## src/rtl/uart_tx_frame.sv

```systemverilog
// uart_tx_frame: UART serial transmitter. It sends a start bit, DATA_WIDTH
// data bits (LSB first), an optional parity bit and a stop bit. Each bit is
// held for `prescale` CLK cycles, using the value latched when the word was
// accepted.
// Optional feature: define UART_TX_PARITY_EN to add the par_typ port and
// the PARITY state (0 = even, 1 = odd).
module uart_tx_frame #(
    parameter int DATA_WIDTH = 8
) (
    input  logic                  CLK,
    input  logic                  RST,
    input  logic [5:0]            prescale,
    input  logic [DATA_WIDTH-1:0] p_data,
    input  logic                  data_valid,
`ifdef UART_TX_PARITY_EN
    input  logic                  par_typ,
`endif
    output logic                  tx_out,
    output logic                  busy
);

    localparam int BIT_W = (DATA_WIDTH > 1) ? $clog2(DATA_WIDTH) : 1;
    localparam logic [BIT_W-1:0] LAST_BIT = BIT_W'(DATA_WIDTH - 1);

    typedef enum logic [2:0] {
        IDLE,
        START,
        DATA,
`ifdef UART_TX_PARITY_EN
        PARITY,
`endif
        STOP
    } state_t;

    state_t                state_q, state_d;
    logic [5:0]            edge_cnt_q, edge_cnt_d;
    logic [BIT_W-1:0]      bit_cnt_q, bit_cnt_d;
    logic [DATA_WIDTH-1:0] shift_q, shift_d;
    logic [5:0]            prescale_q, prescale_d;
    logic                  tx_out_q, tx_out_d;
    logic                  terminal;
`ifdef UART_TX_PARITY_EN
    logic                  parity_q, parity_d;
`endif

    // The current bit period ends on the last cycle of the latched prescale.
    assign terminal = (edge_cnt_q == (prescale_q - 6'd1));

    // Next-state logic: accept a word in IDLE, then step through the bit periods.
    always_comb begin
        state_d    = state_q;
        edge_cnt_d = edge_cnt_q;
        bit_cnt_d  = bit_cnt_q;
        shift_d    = shift_q;
        prescale_d = prescale_q;
`ifdef UART_TX_PARITY_EN
        parity_d   = parity_q;
`endif
        if (state_q != IDLE) begin
            edge_cnt_d = terminal ? 6'd0 : (edge_cnt_q + 6'd1);
        end
        case (state_q)
            IDLE: begin
                edge_cnt_d = '0;
                bit_cnt_d  = '0;
                if (data_valid) begin
                    shift_d    = p_data;
                    prescale_d = (prescale == 6'd0) ? 6'd1 : prescale;
`ifdef UART_TX_PARITY_EN
                    parity_d   = (^p_data) ^ par_typ;
`endif
                    state_d    = START;
                end
            end
            START: begin
                if (terminal) begin
                    state_d = DATA;
                end
            end
            DATA: begin
                if (terminal) begin
                    shift_d = shift_q >> 1;
                    if (bit_cnt_q == LAST_BIT) begin
                        bit_cnt_d = '0;
`ifdef UART_TX_PARITY_EN
                        state_d   = PARITY;
`else
                        state_d   = STOP;
`endif
                    end else begin
                        bit_cnt_d = bit_cnt_q + BIT_W'(1);
                    end
                end
            end
`ifdef UART_TX_PARITY_EN
            PARITY: begin
                if (terminal) begin
                    state_d = STOP;
                end
            end
`endif
            STOP: begin
                if (terminal) begin
                    state_d = IDLE;
                end
            end
            default: begin
                state_d = IDLE;
            end
        endcase
    end

    // The line level is chosen from the next state, so the pin is driven by a flop.
    always_comb begin
        tx_out_d = 1'b1;
        case (state_d)
            START:   tx_out_d = 1'b0;
            DATA:    tx_out_d = shift_d[0];
`ifdef UART_TX_PARITY_EN
            PARITY:  tx_out_d = parity_d;
`endif
            default: tx_out_d = 1'b1;
        endcase
    end

    // State and datapath registers. Reset aborts any frame and idles the line high.
    always_ff @(posedge CLK or negedge RST) begin
        if (!RST) begin
            state_q    <= IDLE;
            edge_cnt_q <= '0;
            bit_cnt_q  <= '0;
            shift_q    <= '0;
            prescale_q <= 6'd1;
            tx_out_q   <= 1'b1;
`ifdef UART_TX_PARITY_EN
            parity_q   <= 1'b0;
`endif
        end else begin
            state_q    <= state_d;
            edge_cnt_q <= edge_cnt_d;
            bit_cnt_q  <= bit_cnt_d;
            shift_q    <= shift_d;
            prescale_q <= prescale_d;
            tx_out_q   <= tx_out_d;
`ifdef UART_TX_PARITY_EN
            parity_q   <= parity_d;
`endif
        end
    end

    assign tx_out = tx_out_q;
    assign busy   = (state_q != IDLE);

endmodule
```

## config.mk

```make
export PLATFORM = asap7
export DESIGN_NAME = uart_tx_frame
export DESIGN_NICKNAME = d
export VERILOG_FILES = /design/src/rtl/uart_tx_frame.sv
export SDC_FILE = /design/constraint.sdc
export NUM_CORES = 1
export LEC_CHECK = 0
export BUFFER_PORTS_ARGS = -buffer_cell BUFx3_ASAP7_75t_R
export CAP_MARGIN = 20
export CORE_ASPECT_RATIO = 2
export CORE_UTILIZATION = 30
export CORNER = BC
export DETAILED_ROUTE_END_ITERATION = 8
export GPL_ROUTABILITY_DRIVEN = 0
export PLACE_DENSITY_LB_ADDON = 0.05
export SLEW_MARGIN = 5
export SYNTH_ARGS = -nofsm -noshare
export SYNTH_HDL_FRONTEND = slang
export SYNTH_SLANG_ARGS = --single-unit
```

## constraint.sdc

```tcl
# times in ps, capacitances in fF
create_clock -name CLK -period 210 [get_ports CLK]
set_input_delay 31.5 -clock CLK [delete_from_list [all_inputs] [get_ports CLK]]
set_output_delay 31.5 -clock CLK [all_outputs]
set_load 2 [all_outputs]
```

# After elaboration in Yosys (flattened, before gate mapping)
# Cells that the tools add are included.
# classes
add_sub_neg,3
mul,0
div_mod_pow,0
order_cmp,0
eq_ne,9
n_shift,0
muxes,17
bitwise_logic,0
n_reduce_logical,8
# ops
operator,count
$mux 6,4
$mux 3,7
$mux 8,2
$pmux 8 s2,1
$pmux 3 s4,1
$eq 3x2->1 const B,3
$add 6x1->6 const B,1
$eq 3x1->1 const B,2
$eq 6x6->1,1
$logic_not 6->1,1
$pmux 3 s2,1
$sub 6x1->6 const B,1
$ne 2x2->1 const B,2
$reduce_and 2->1,2
$reduce_bool 2->1,2
$add 3x1->3 const B,1
$eq 3x3->1 const B,1
$logic_not 3->1,1
$reduce_and 3->1,1
$reduce_bool 3->1,1
$pmux 1 s2,1
# totals
regBits,27
latch_bits,0
ram_bits,0
rom_bits,0
out_inout_bits,2
wordCells,44
memories,0

# Depth between registers and ports, before layout
# Gate-level depths: netlist (run 1).
# depth
ltp_word,6
mapped_depth,8

# Least setup slack after synthesis (run 1)
# No wires, ideal clock.
# synth_timing
kind,register to register
start,register prescale_q[1]
end,"register tx_out_q, in the netlist tx_out"
setup_time_ps,15.1
t_arrival_ps,216.5
t_required_ps,194.9
slack_ps,-21.6
stages_incl_launch_ff,9
n_path_buf,1
path_cell_list,DFFASRHQNx1 AND4x2 XNOR2x2 OR3x1 AO21x2 BUFx6f AND2x2 OA211x2 OAI21x1
# synth_via
elab_chain_cells,6
word_cells_on_any_way,11
# synth_lines
element,line_no,text
from (decl),39,"logic [5:0] prescale_q, prescale_d;"
from (signal assigned),143,prescale_q <= prescale_d;
$sub 6x1->6 *,47,assign terminal = (edge_cnt_q == (prescale_q - 6'd1));
$eq 6x6->1 *,47,
$mux 3 (on tied branches),"103, 76, 81",
$pmux 3 s4,62,case (state_q)
$eq 3x2->1 / $eq 3x1->1 (equally long branches),116,case (state_d)
$pmux 1 s2 *,116,
net tx_out_d,40,"logic tx_out_q, tx_out_d;"
to (signal assigned),144,tx_out_q <= tx_out_d;
to (decl),40,
# Mark *: on every way through the listed nets, which the timed path passes. The rest lies on a longest branch. The select of a mux whose other input is x is not followed.
# A chain may end at the register's enable or synchronous reset.

# Worst setup path after layout (run 1)
# layout_timing
start,register prescale_q[3]
end,register state_q[0]
# layout_via
elab_chain_cells,4
word_cells_on_any_way,6
# layout_lines
element,line_no,text
$sub 6x1->6 *,47,
$eq 6x6->1 *,47,
$mux 3 (on tied branches),"103, 76, 81",
$pmux 3 s4 *,62,
net state_d[0],35,"state_t state_q, state_d;"
to (signal assigned),139,state_q <= state_d;
to (decl),35,
# Mark *: on every way through the listed nets, which the timed path passes. The rest lies on a longest branch.

==> results of run 1 <==
placed cells by master, fill, tap and decap left out, drive strengths merged:
| cell | synthesis | routed |
|---|---|---|
| XOR2 | 4 | 4 |
| AND3 | 9 | 9 |
| NOR2 | 8 | 8 |
| OR2 | 3 | 3 |
| AND2 | 10 | 10 |
| OR4 | 3 | 3 |
| AND4 | 1 | 1 |
| NAND3 | 2 | 2 |
| OA211 | 1 | 1 |
| AO22 | 1 | 1 |
| AO32 | 1 | 1 |
| AO221 | 6 | 6 |
| OR5 | 1 | 1 |
| NAND2 | 7 | 7 |
| XNOR2 | 5 | 5 |
| INV | 17 | 17 |
| DFFASRHQN | 26 | 26 |
| TIEHI | 1 | 26 |
| AOI21 | 1 | 1 |
| OR3 | 6 | 6 |
| OA21 | 6 | 6 |
| AO21 | 9 | 9 |
| NOR3 | 1 | 1 |
| OAI21 | 7 | 7 |
| OA22 | 1 | 1 |
| BUF | 7 | 47 |
flip-flops by register name, indices dropped and copies added, names as in the netlist:
register / count
bit_cnt_q: 3
tx_out: 1
edge_cnt_q: 6
prescale_q: 6
state_q: 2
shift_q: 8
power groups by stage:
stage	Clock [W]	Combinational, W	Sequential, W
after floorplan	0	0.000399	0.000353
after global placement	0	0.000516	0.000357
after detailed placement	0	0.000517	0.000357
after CTS	0.000116	0.000527	0.000352
after global routing	0.000120	0.000570	0.000358
final	0.000112	0.000543	0.000353
routing by layer:
| layer | track usage [%] | wire [um] | part of all wire, % |
|---|---|---|---|
| M2 | 9.99 | 163 | 41 |
| M3 | 9.74 | 201 | 51 |
| M4 | 1.02 | 19 | 4.8 |
| M5 | 1.88 | 12 | 3.0 |
| M6 | 0 | 0 | 0 |
| M7 | 0 | 0 | 0 |
cell usage after synthesis (all sizes together), types with 2 or more instances:
cell type | n | area (um^2)
OR2 | 3 | 0.292
AND3 | 9 | 0.787
OA21 | 6 | 0.612
AO21 | 9 | 0.802
NAND3 | 2 | 0.321
OR4 | 3 | 0.306
AND2 | 10 | 0.933
INV | 17 | 0.744
OAI21 | 7 | 0.816
OR3 | 6 | 0.525
XNOR2 | 5 | 0.831
XOR2 | 4 | 0.642
NAND2 | 7 | 0.612
BUF | 7 | 0.744
DFFASRHQN | 26 | 9.86
AO221 | 6 | 0.962
NOR2 | 8 | 0.700
logic make-up after synthesis:
logic type | after synthesis | synth area share [%]
compound gates | 33 | 17.7
buf+inv | 24 | 6.90
simple gates | 51 | 22.6
flops | 26 | 45.7
xor+xnor | 9 | 6.83
other cells | 1 | 0.203
worst paths after layout:
kind,start,endpoint,slack (ps),cells after the start
min reg2reg,bit_cnt_q[1]$_DFFE_PN0P_,bit_cnt_q[1]$_DFFE_PN0P_,50,2
max,prescale_q[3]$_DFFE_PN0P_,state_q[0]$_DFF_PN0_,-23,8
min in group asynchronous,RST,edge_cnt_q[3]$_DFF_PN0_,7,2
min,prescale[4],prescale_q[4]$_DFFE_PN0P_,2,2
max reg2reg,prescale_q[3]$_DFFE_PN0P_,state_q[0]$_DFF_PN0_,-23,8
max in group asynchronous,RST,tx_out$_DFF_PN1_,173,2
layout make-up:
cell class                      count  area, um^2
Sequential cell                    26        9.86
Timing Repair Buffer               43        3.85
Inverter                           17       0.744
Clock buffer                        4       0.481
Multi-Input combinational cell     93        10.5
Tie cell                           26        1.14
Fill cell                         395        41.4
Tap cell                           88        2.57
timing repair:
item,CTS,global route
setup endpoints to repair,17,17
pin swaps,4,8
hold buffers,1,1
hold endpoints to repair,24,1
setup buffers,1,3
gates resized for setup,3,4
through the flow:
step	cell area, um^2	instances	setup slack [ps]	TNS, ps
floorplan	22.7	169	-18.2	-171
global placement	27.8	287	-23.9	-266
detailed placement	27.8	287	-25.7	-287
CTS	28.5	293	-24.7	-285
global route	29.1	297	-30.6	-417
finish	29.1	297	-23.3	-282
==> impl_metrics.toml, run 1 <==
[yosys]
synth.avg_cell_area_um2 = 0.150
synthFlopType = "DFFASRHQNx1"
synth_cell_types = 32
seq_area_frac_synth_pct = 45.7
ys_ff_latch = 26
syn-cell-area_um2 = 21.5
yosysWarnings = 1
postSynth.asyncResetShare_pct = 100
netlist_instances = 144

[clock_tree]
clock-sinks = 26
path_clk_slew_ps = 20
numCtsBuffers = 3
h-tree-depth = 1
ctsRootBufferMaster = "BUFx4"
insertion_delay_ps = 41
clk_path_buf_depth = 2
cts_tree = "built"

[layout]
drive_gt1_share_pct = 41.1
nets = 227
area_growth_pct = 35.2
num_antenna_cells = 0
final_core_util_pct = 41.3

[routing]
dr.pass1.iters = 3
vias = 1453
via_per_inst = 4.89
drt_wl_total_um = 397
ant_nets = 0
wl_per_cell_um = 1.34
drc = 0
drt_iter0_drc = 25

[worst_setup_path]
crit_required_ps = 238
startpoint_type = "flip-flop"
cp_top_family = "simple AND/OR/NAND/NOR gates"
cp_max_fo = 7
worst-path-buf-inv = 2
path_cells = "AND4x2 > XNOR2x2 > OR3x1 > AO21x2 > BUFx3 > OR4x1 > INVx1 > OR3x1"
path_class = "flip-flop to flip-flop"
slowest_delay_ps = 56
arrival_ps = 262
cpMostUsedCell = "OR3x1"
cpMaxStageDelayCell = "DFFASRHQNx1"
cp-end-kind = "flip-flop"

[global_routing]
gr-total-overflow = 0
grt_pass1_wl_um = 656
grt_max_degree = 27
first_global_vias = 1405
track_usage_pct = 4.66

[timing]
fin_crit_sh_pct = 111
tightest_slew_ps = 64.4
holdWs_ps = 2.05
rsz0062_at_grt = "yes"
clock_skew_ps = 2.02
fin_ws_ps = -23.3
finalSetupViolations = 18
hold_violations = 0
final_max_slew_viol_count = 0
fmax_mhz = 4290
period_needed_ps = 233
relSlewSlack_pct = 79.9

[hold_path]
hp-class = "input pin to flip-flop"

[floorplanning]
die_y_um = 14.0
start_util_pct = 30.5
core_um2 = 70.6
dieArea_um2 = 112
num_io_pins = 19
fp.dieW_um = 7.99
placementRows = 44

[power_and_ir_drop]
comb_power_share_pct = 53.9
clkPwrFrac_pct = 11.1
peakVddDrop_mv = 5.68
power_leakage_nw = 15.4
seqPwrFrac_pct = 35.0
swShare_pct = 34.6
power_density_mw_per_mm2 = 34600
power_switching_w = 0.000349
p_int_w = 0.000659
power_w = 0.00101

[run]
maxCapViolations = 0

[outcome]
violations = "setup timing"
run_status = "finished with violations"

[placed_design]
dp_hpwl_um = 303
place.port_buffers = 18
(Power assumes the default switching activity.)
==> run 2: changes to the inputs <==
- CORE_UTILIZATION: 30 -> 45
==> impl_metrics.toml, run 2 (synthesis gave the netlist of run 1 again) <==
[layout]
fin_cells = 279
drive_gt1_share_pct = 40.2
final_cell_mix = "BUFx3, DFFASRHQNx1, TIEHIx1"
nets = 227
largest_reg_flops = 8
num_antenna_cells = 0
largest_registers = "shift_q (8), edge_cnt_q (6), prescale_q (6)"
regMostFlops = "shift_q"
area_growth_pct = 32.5
mostFrequentLayoutCell = "BUFx3"

[worst_setup_path]
cp-end-kind = "flip-flop"
slowest_delay_ps = 59
cpMaxStageDelayCell = "DFFASRHQNx1"
worst-path-buf-inv = 0
path_cells = "XOR2x2 > OR4x1 > AO32x1 > AO21x2 > NOR2x1 > AND2x2 > AO221x2"
path_class = "flip-flop to flip-flop"
cp_top_family = "simple AND/OR/NAND/NOR gates"
cp_max_fo = 7
startpoint_type = "flip-flop"
crit_required_ps = 235
arrival_ps = 259

[clock_tree]
numCtsBuffers = 3
insertion_delay_ps = 38
cts_tree = "built"
path_clk_slew_ps = 32
h-tree-depth = 1
clk_path_buf_depth = 2
ctsRootBufferMaster = "BUFx2"
clock-sinks = 26

[run]
maxCapViolations = 0

[power_and_ir_drop]
peakVddDrop_mv = 12.3
power_density_mw_per_mm2 = 35300
power_leakage_nw = 15.3
power_w = 0.00101

[timing]
fin_ws_ps = -23.7
hold_violations = 0
rsz0062_at_grt = "yes"
fmax_mhz = 4280
period_needed_ps = 234
finalSetupViolations = 15
clock_skew_ps = 3.99
final_max_slew_viol_count = 0
tightest_slew_ps = 67.7
fin_crit_sh_pct = 111
relSlewSlack_pct = 78.9

[global_routing]
grt_pass1_wl_um = 669
first_global_vias = 1507
gr-total-overflow = 0
grt_max_degree = 27
track_usage_pct = 6.24

[placed_design]
place.port_buffers = 18
placed_cells = 271
dp_hpwl_um = 313

[routing]
drt_wl_total_um = 399
drt_iter0_drc = 40
wl_per_cell_um = 1.43
wl_m3_um = 234
vias = 1513
drt-m2-wl_um = 126
drc = 0
via_per_inst = 5.42
dr.pass1.iters = 2
ant_nets = 0
wl_m4_um = 17

[floorplanning]
core_um2 = 45.9
dieArea_um2 = 81.2
num_io_pins = 19
die_y_um = 11.8
fp.dieW_um = 6.89
start_util_pct = 46.9
placementRows = 35

[outcome]
violations = "setup timing"
run_status = "finished with violations"

[hold_path]
hp-class = "input pin to flip-flop"
==> run 2: worst paths after layout <==
kind,from,end,slack (ps),cells after the start
worst max-delay path,edge_cnt_q[3]$_DFF_PN0_,shift_q[2]$_DFFE_PN0P_,-24,7
worst min-delay path,prescale[4],prescale_q[4]$_DFFE_PN0P_,3,2
worst max register to register,edge_cnt_q[3]$_DFF_PN0_,shift_q[2]$_DFFE_PN0P_,-24,7
worst min register to register,state_q[1]$_DFF_PN0_,tx_out$_DFF_PN1_,51,1
max in group asynchronous,RST,prescale_q[0]$_DFFE_PN1P_,164,2
min in group asynchronous,RST,state_q[0]$_DFF_PN0_,3,2
==> run 2: routing by layer <==
layer | share of wire, % | track usage, % | vias to the layer above
M7 | 0 | 0 | -
M3 | 59 | 15.0 | 67
M1 | - | - | 586
M6 | 0 | 0 | 0
M2 | 32 | 11.5 | 843
M5 | 5.3 | 2.29 | 0
M4 | 4.3 | 1.25 | 17
==> run 2: repair_timing <==
| item | CTS | global route |
|---|---|---|
| cloned | 0 | 0 |
| setup endpoints to repair | 14 | 17 |
| hold buffers | 1 | 0 |
| endpoints found under the hold margin | 24 | 0 |
| setup buffers | 1 | 2 |
| pin swaps | 3 | 2 |
| resized for setup | 5 | 2 |
==> run 2: power by group <==
| part | switching [W] | leakage [nW] | total, W | internal, W |
|---|---|---|---|---|
| Sequential | 0.0000725 | 2.92 | 0.000356 | 0.000283 |
| Combinational | 0.000224 | 12.1 | 0.000553 | 0.000330 |
| Clock | 0.0000563 | 0.283 | 0.0000975 | 0.0000411 |
| Total | 0.000353 | 15.3 | 0.00101 | 0.000654 |
==> run 2: area by class of cell <==
class	count	area, um^2
Tap cell	70	2.04
Multi-Input combinational cell	93	10.4
Clock buffer	4	0.394
Tie cell	26	1.14
Fill cell	275	17.4
Timing Repair Buffer	43	3.95
Inverter	17	0.744
Sequential cell	26	9.86
==> run 2: per-stage QoR <==
step | utilization [%] | hold WS (ps) | setup slack (ps) | TNS (ps) | instance area [um^2]
CTS | 61.6 | 2.64 | -24.5 | -277 | 28.3
global placement | 59.7 | 38.8 | -21.9 | -250 | 27.4
finish | 62.2 | 2.68 | -23.7 | -296 | 28.5
detailed placement | 59.7 | 38.6 | -23.9 | -269 | 27.4
global route | 62.2 | 0.754 | -30.4 | -394 | 28.5
floorplan | - | 5.71 | -18.2 | -171 | 22.7
==> run 3: changes to the inputs <==
- HOLD_SLACK_MARGIN: unset -> 10.0
- TNS_END_PERCENT: unset -> 20
- clock period: 210 -> 247 ps (I/O delays scaled with it)
==> impl_metrics.toml, run 3 (synthesis gave the netlist of run 1 again) <==
[power_and_ir_drop]
power_leakage_nw = 13.2
power_density_mw_per_mm2 = 28300
peakVddDrop_mv = 7.68

[layout]
largest_registers = "shift_q (8), edge_cnt_q (6), prescale_q (6)"
final_cell_mix = "BUFx3, DFFASRHQNx1, TIEHIx1"
largest_reg_flops = 8
area_growth_pct = 25.5
num_antenna_cells = 0
drive_gt1_share_pct = 36.7
regMostFlops = "shift_q"
mostFrequentLayoutCell = "BUFx3"
nets = 218

[floorplanning]
fp.dieW_um = 6.89
start_util_pct = 46.9
core_um2 = 45.9
dieArea_um2 = 81.2
placementRows = 35
num_io_pins = 19
die_y_um = 11.8

[clock_tree]
clk_path_buf_depth = 2
h-tree-depth = 1
ctsRootBufferMaster = "BUFx2"
path_clk_slew_ps = 30
clock-sinks = 26
insertion_delay_ps = 37
cts_tree = "built"
cts_resized = 0
numCtsBuffers = 3

[placed_design]
dp_hpwl_um = 309
dp_worst_setup_slack_ps = 9.44
place.port_buffers = 18

[routing]
drc = 0
via_per_inst = 5.41
ant_nets = 0
wl_per_cell_um = 1.46
dr.pass1.iters = 3
drt_iter0_drc = 31
vias = 1456
drt_wl_total_um = 392

[timing]
fin_crit_sh_pct = 97.3
tightest_slew_ps = 63.4
relSlewSlack_pct = 80.2
finalSetupViolations = 0
fin_ws_ps = 6.76
fmax_mhz = 4160
final_max_slew_viol_count = 0
hold_violations = 0
finalSetupTns_ps = 0
rsz0062_at_grt = "no"
clock_skew_ps = 3.41
period_needed_ps = 240

[global_routing]
gr-total-overflow = 0
first_global_vias = 1496
grt_pass1_wl_um = 639
grt_max_degree = 27
track_usage_pct = 6.06

[worst_setup_path]
startpoint_type = "flip-flop"
arrival_ps = 265
crit_required_ps = 271
path_class = "flip-flop to flip-flop"
cp_max_fo = 9
cp-end-kind = "flip-flop"

[hold_path]
hp-class = "input pin to asynchronous set/reset pin"

[outcome]
run_status = "completed"

[run]
maxCapViolations = 0
[run 3: changes by cell type in the layout (fill, tap and decap cells not counted), sizes merged]
cell,change
BUF,-10
[run 3: what timing repair did]
action / 4_1_cts / 5_1_grt
endpoints found under the setup margin: 0 / 1
endpoints found under the hold margin: 29 / 1
setup buffers: 0 / 4
hold buffers: 5 / 1
[run 3: through the flow]
step,cell area [um^2],power (W),hold WS [ps],util (%),std cells
2_1_floorplan,22.6,0.000635,11.3,-,169
3_3_place_gp,26.0,0.000682,43.8,56.7,256
3_5_place_dp,26.0,0.000691,44.4,56.7,256
4_1_cts,26.6,0.000752,10.1,58.0,264
5_1_grt,27.0,0.000791,9.93,58.9,269
6_report,27.0,0.000764,12.0,58.9,269
[run 3: area by class of cell]
| cell class | instances | area (um^2) |
|---|---|---|
| multi-input cells | 93 | 10.2 |
| clock buffers | 3 | 0.219 |
| tie cells | 26 | 1.14 |
| inverters | 17 | 0.744 |
| well taps | 70 | 2.04 |
| fillers | 269 | 18.9 |
| flip-flops and latches | 26 | 9.86 |
| repair buffers | 34 | 2.89 |
[run 3: per-layer routing]
layer	vias to the layer above	routed length, um	track usage (%)
M6	0	0	0
M2	807	123	10.6
M7	-	0	0
M4	18	16	0.949
M1	568	-	-
M5	0	21	2.65
M3	63	229	14.9
[run 3: critical path, stage by stage (launching register included)]
cell	delay [ps]
DFFASRHQNx1	56
AND4x2	33
XNOR2x2	26
OR3x1	20
AO21x2	26
BUFx3	20
OR4x1	25
INVx1	7
OR3x1	12
[run 3: report_power, final]
group          internal [W]  leakage [nW]  switching [W]  total (W)
clock network     0.0000168         0.130      0.0000452  0.0000620
registers          0.000241          2.92      0.0000686   0.000309
logic              0.000223          10.1       0.000170   0.000393
[run 3: worst paths after layout]
check | to | slack (ps) | start | cells past startpoint
min reg2reg | tx_out$_DFF_PN1_ | 52 | state_q[1]$_DFF_PN0_ | 1
min | edge_cnt_q[4]$_DFF_PN0_ | 12 | RST | 2
max | state_q[0]$_DFF_PN0_ | 7 | prescale_q[0]$_DFFE_PN1P_ | 8
max in group asynchronous | prescale_q[0]$_DFFE_PN1P_ | 197 | RST | 2
max reg2reg | state_q[0]$_DFF_PN0_ | 7 | prescale_q[0]$_DFFE_PN1P_ | 8
min in group CLK | tx_out$_DFF_PN1_ | 14 | data_valid | 3
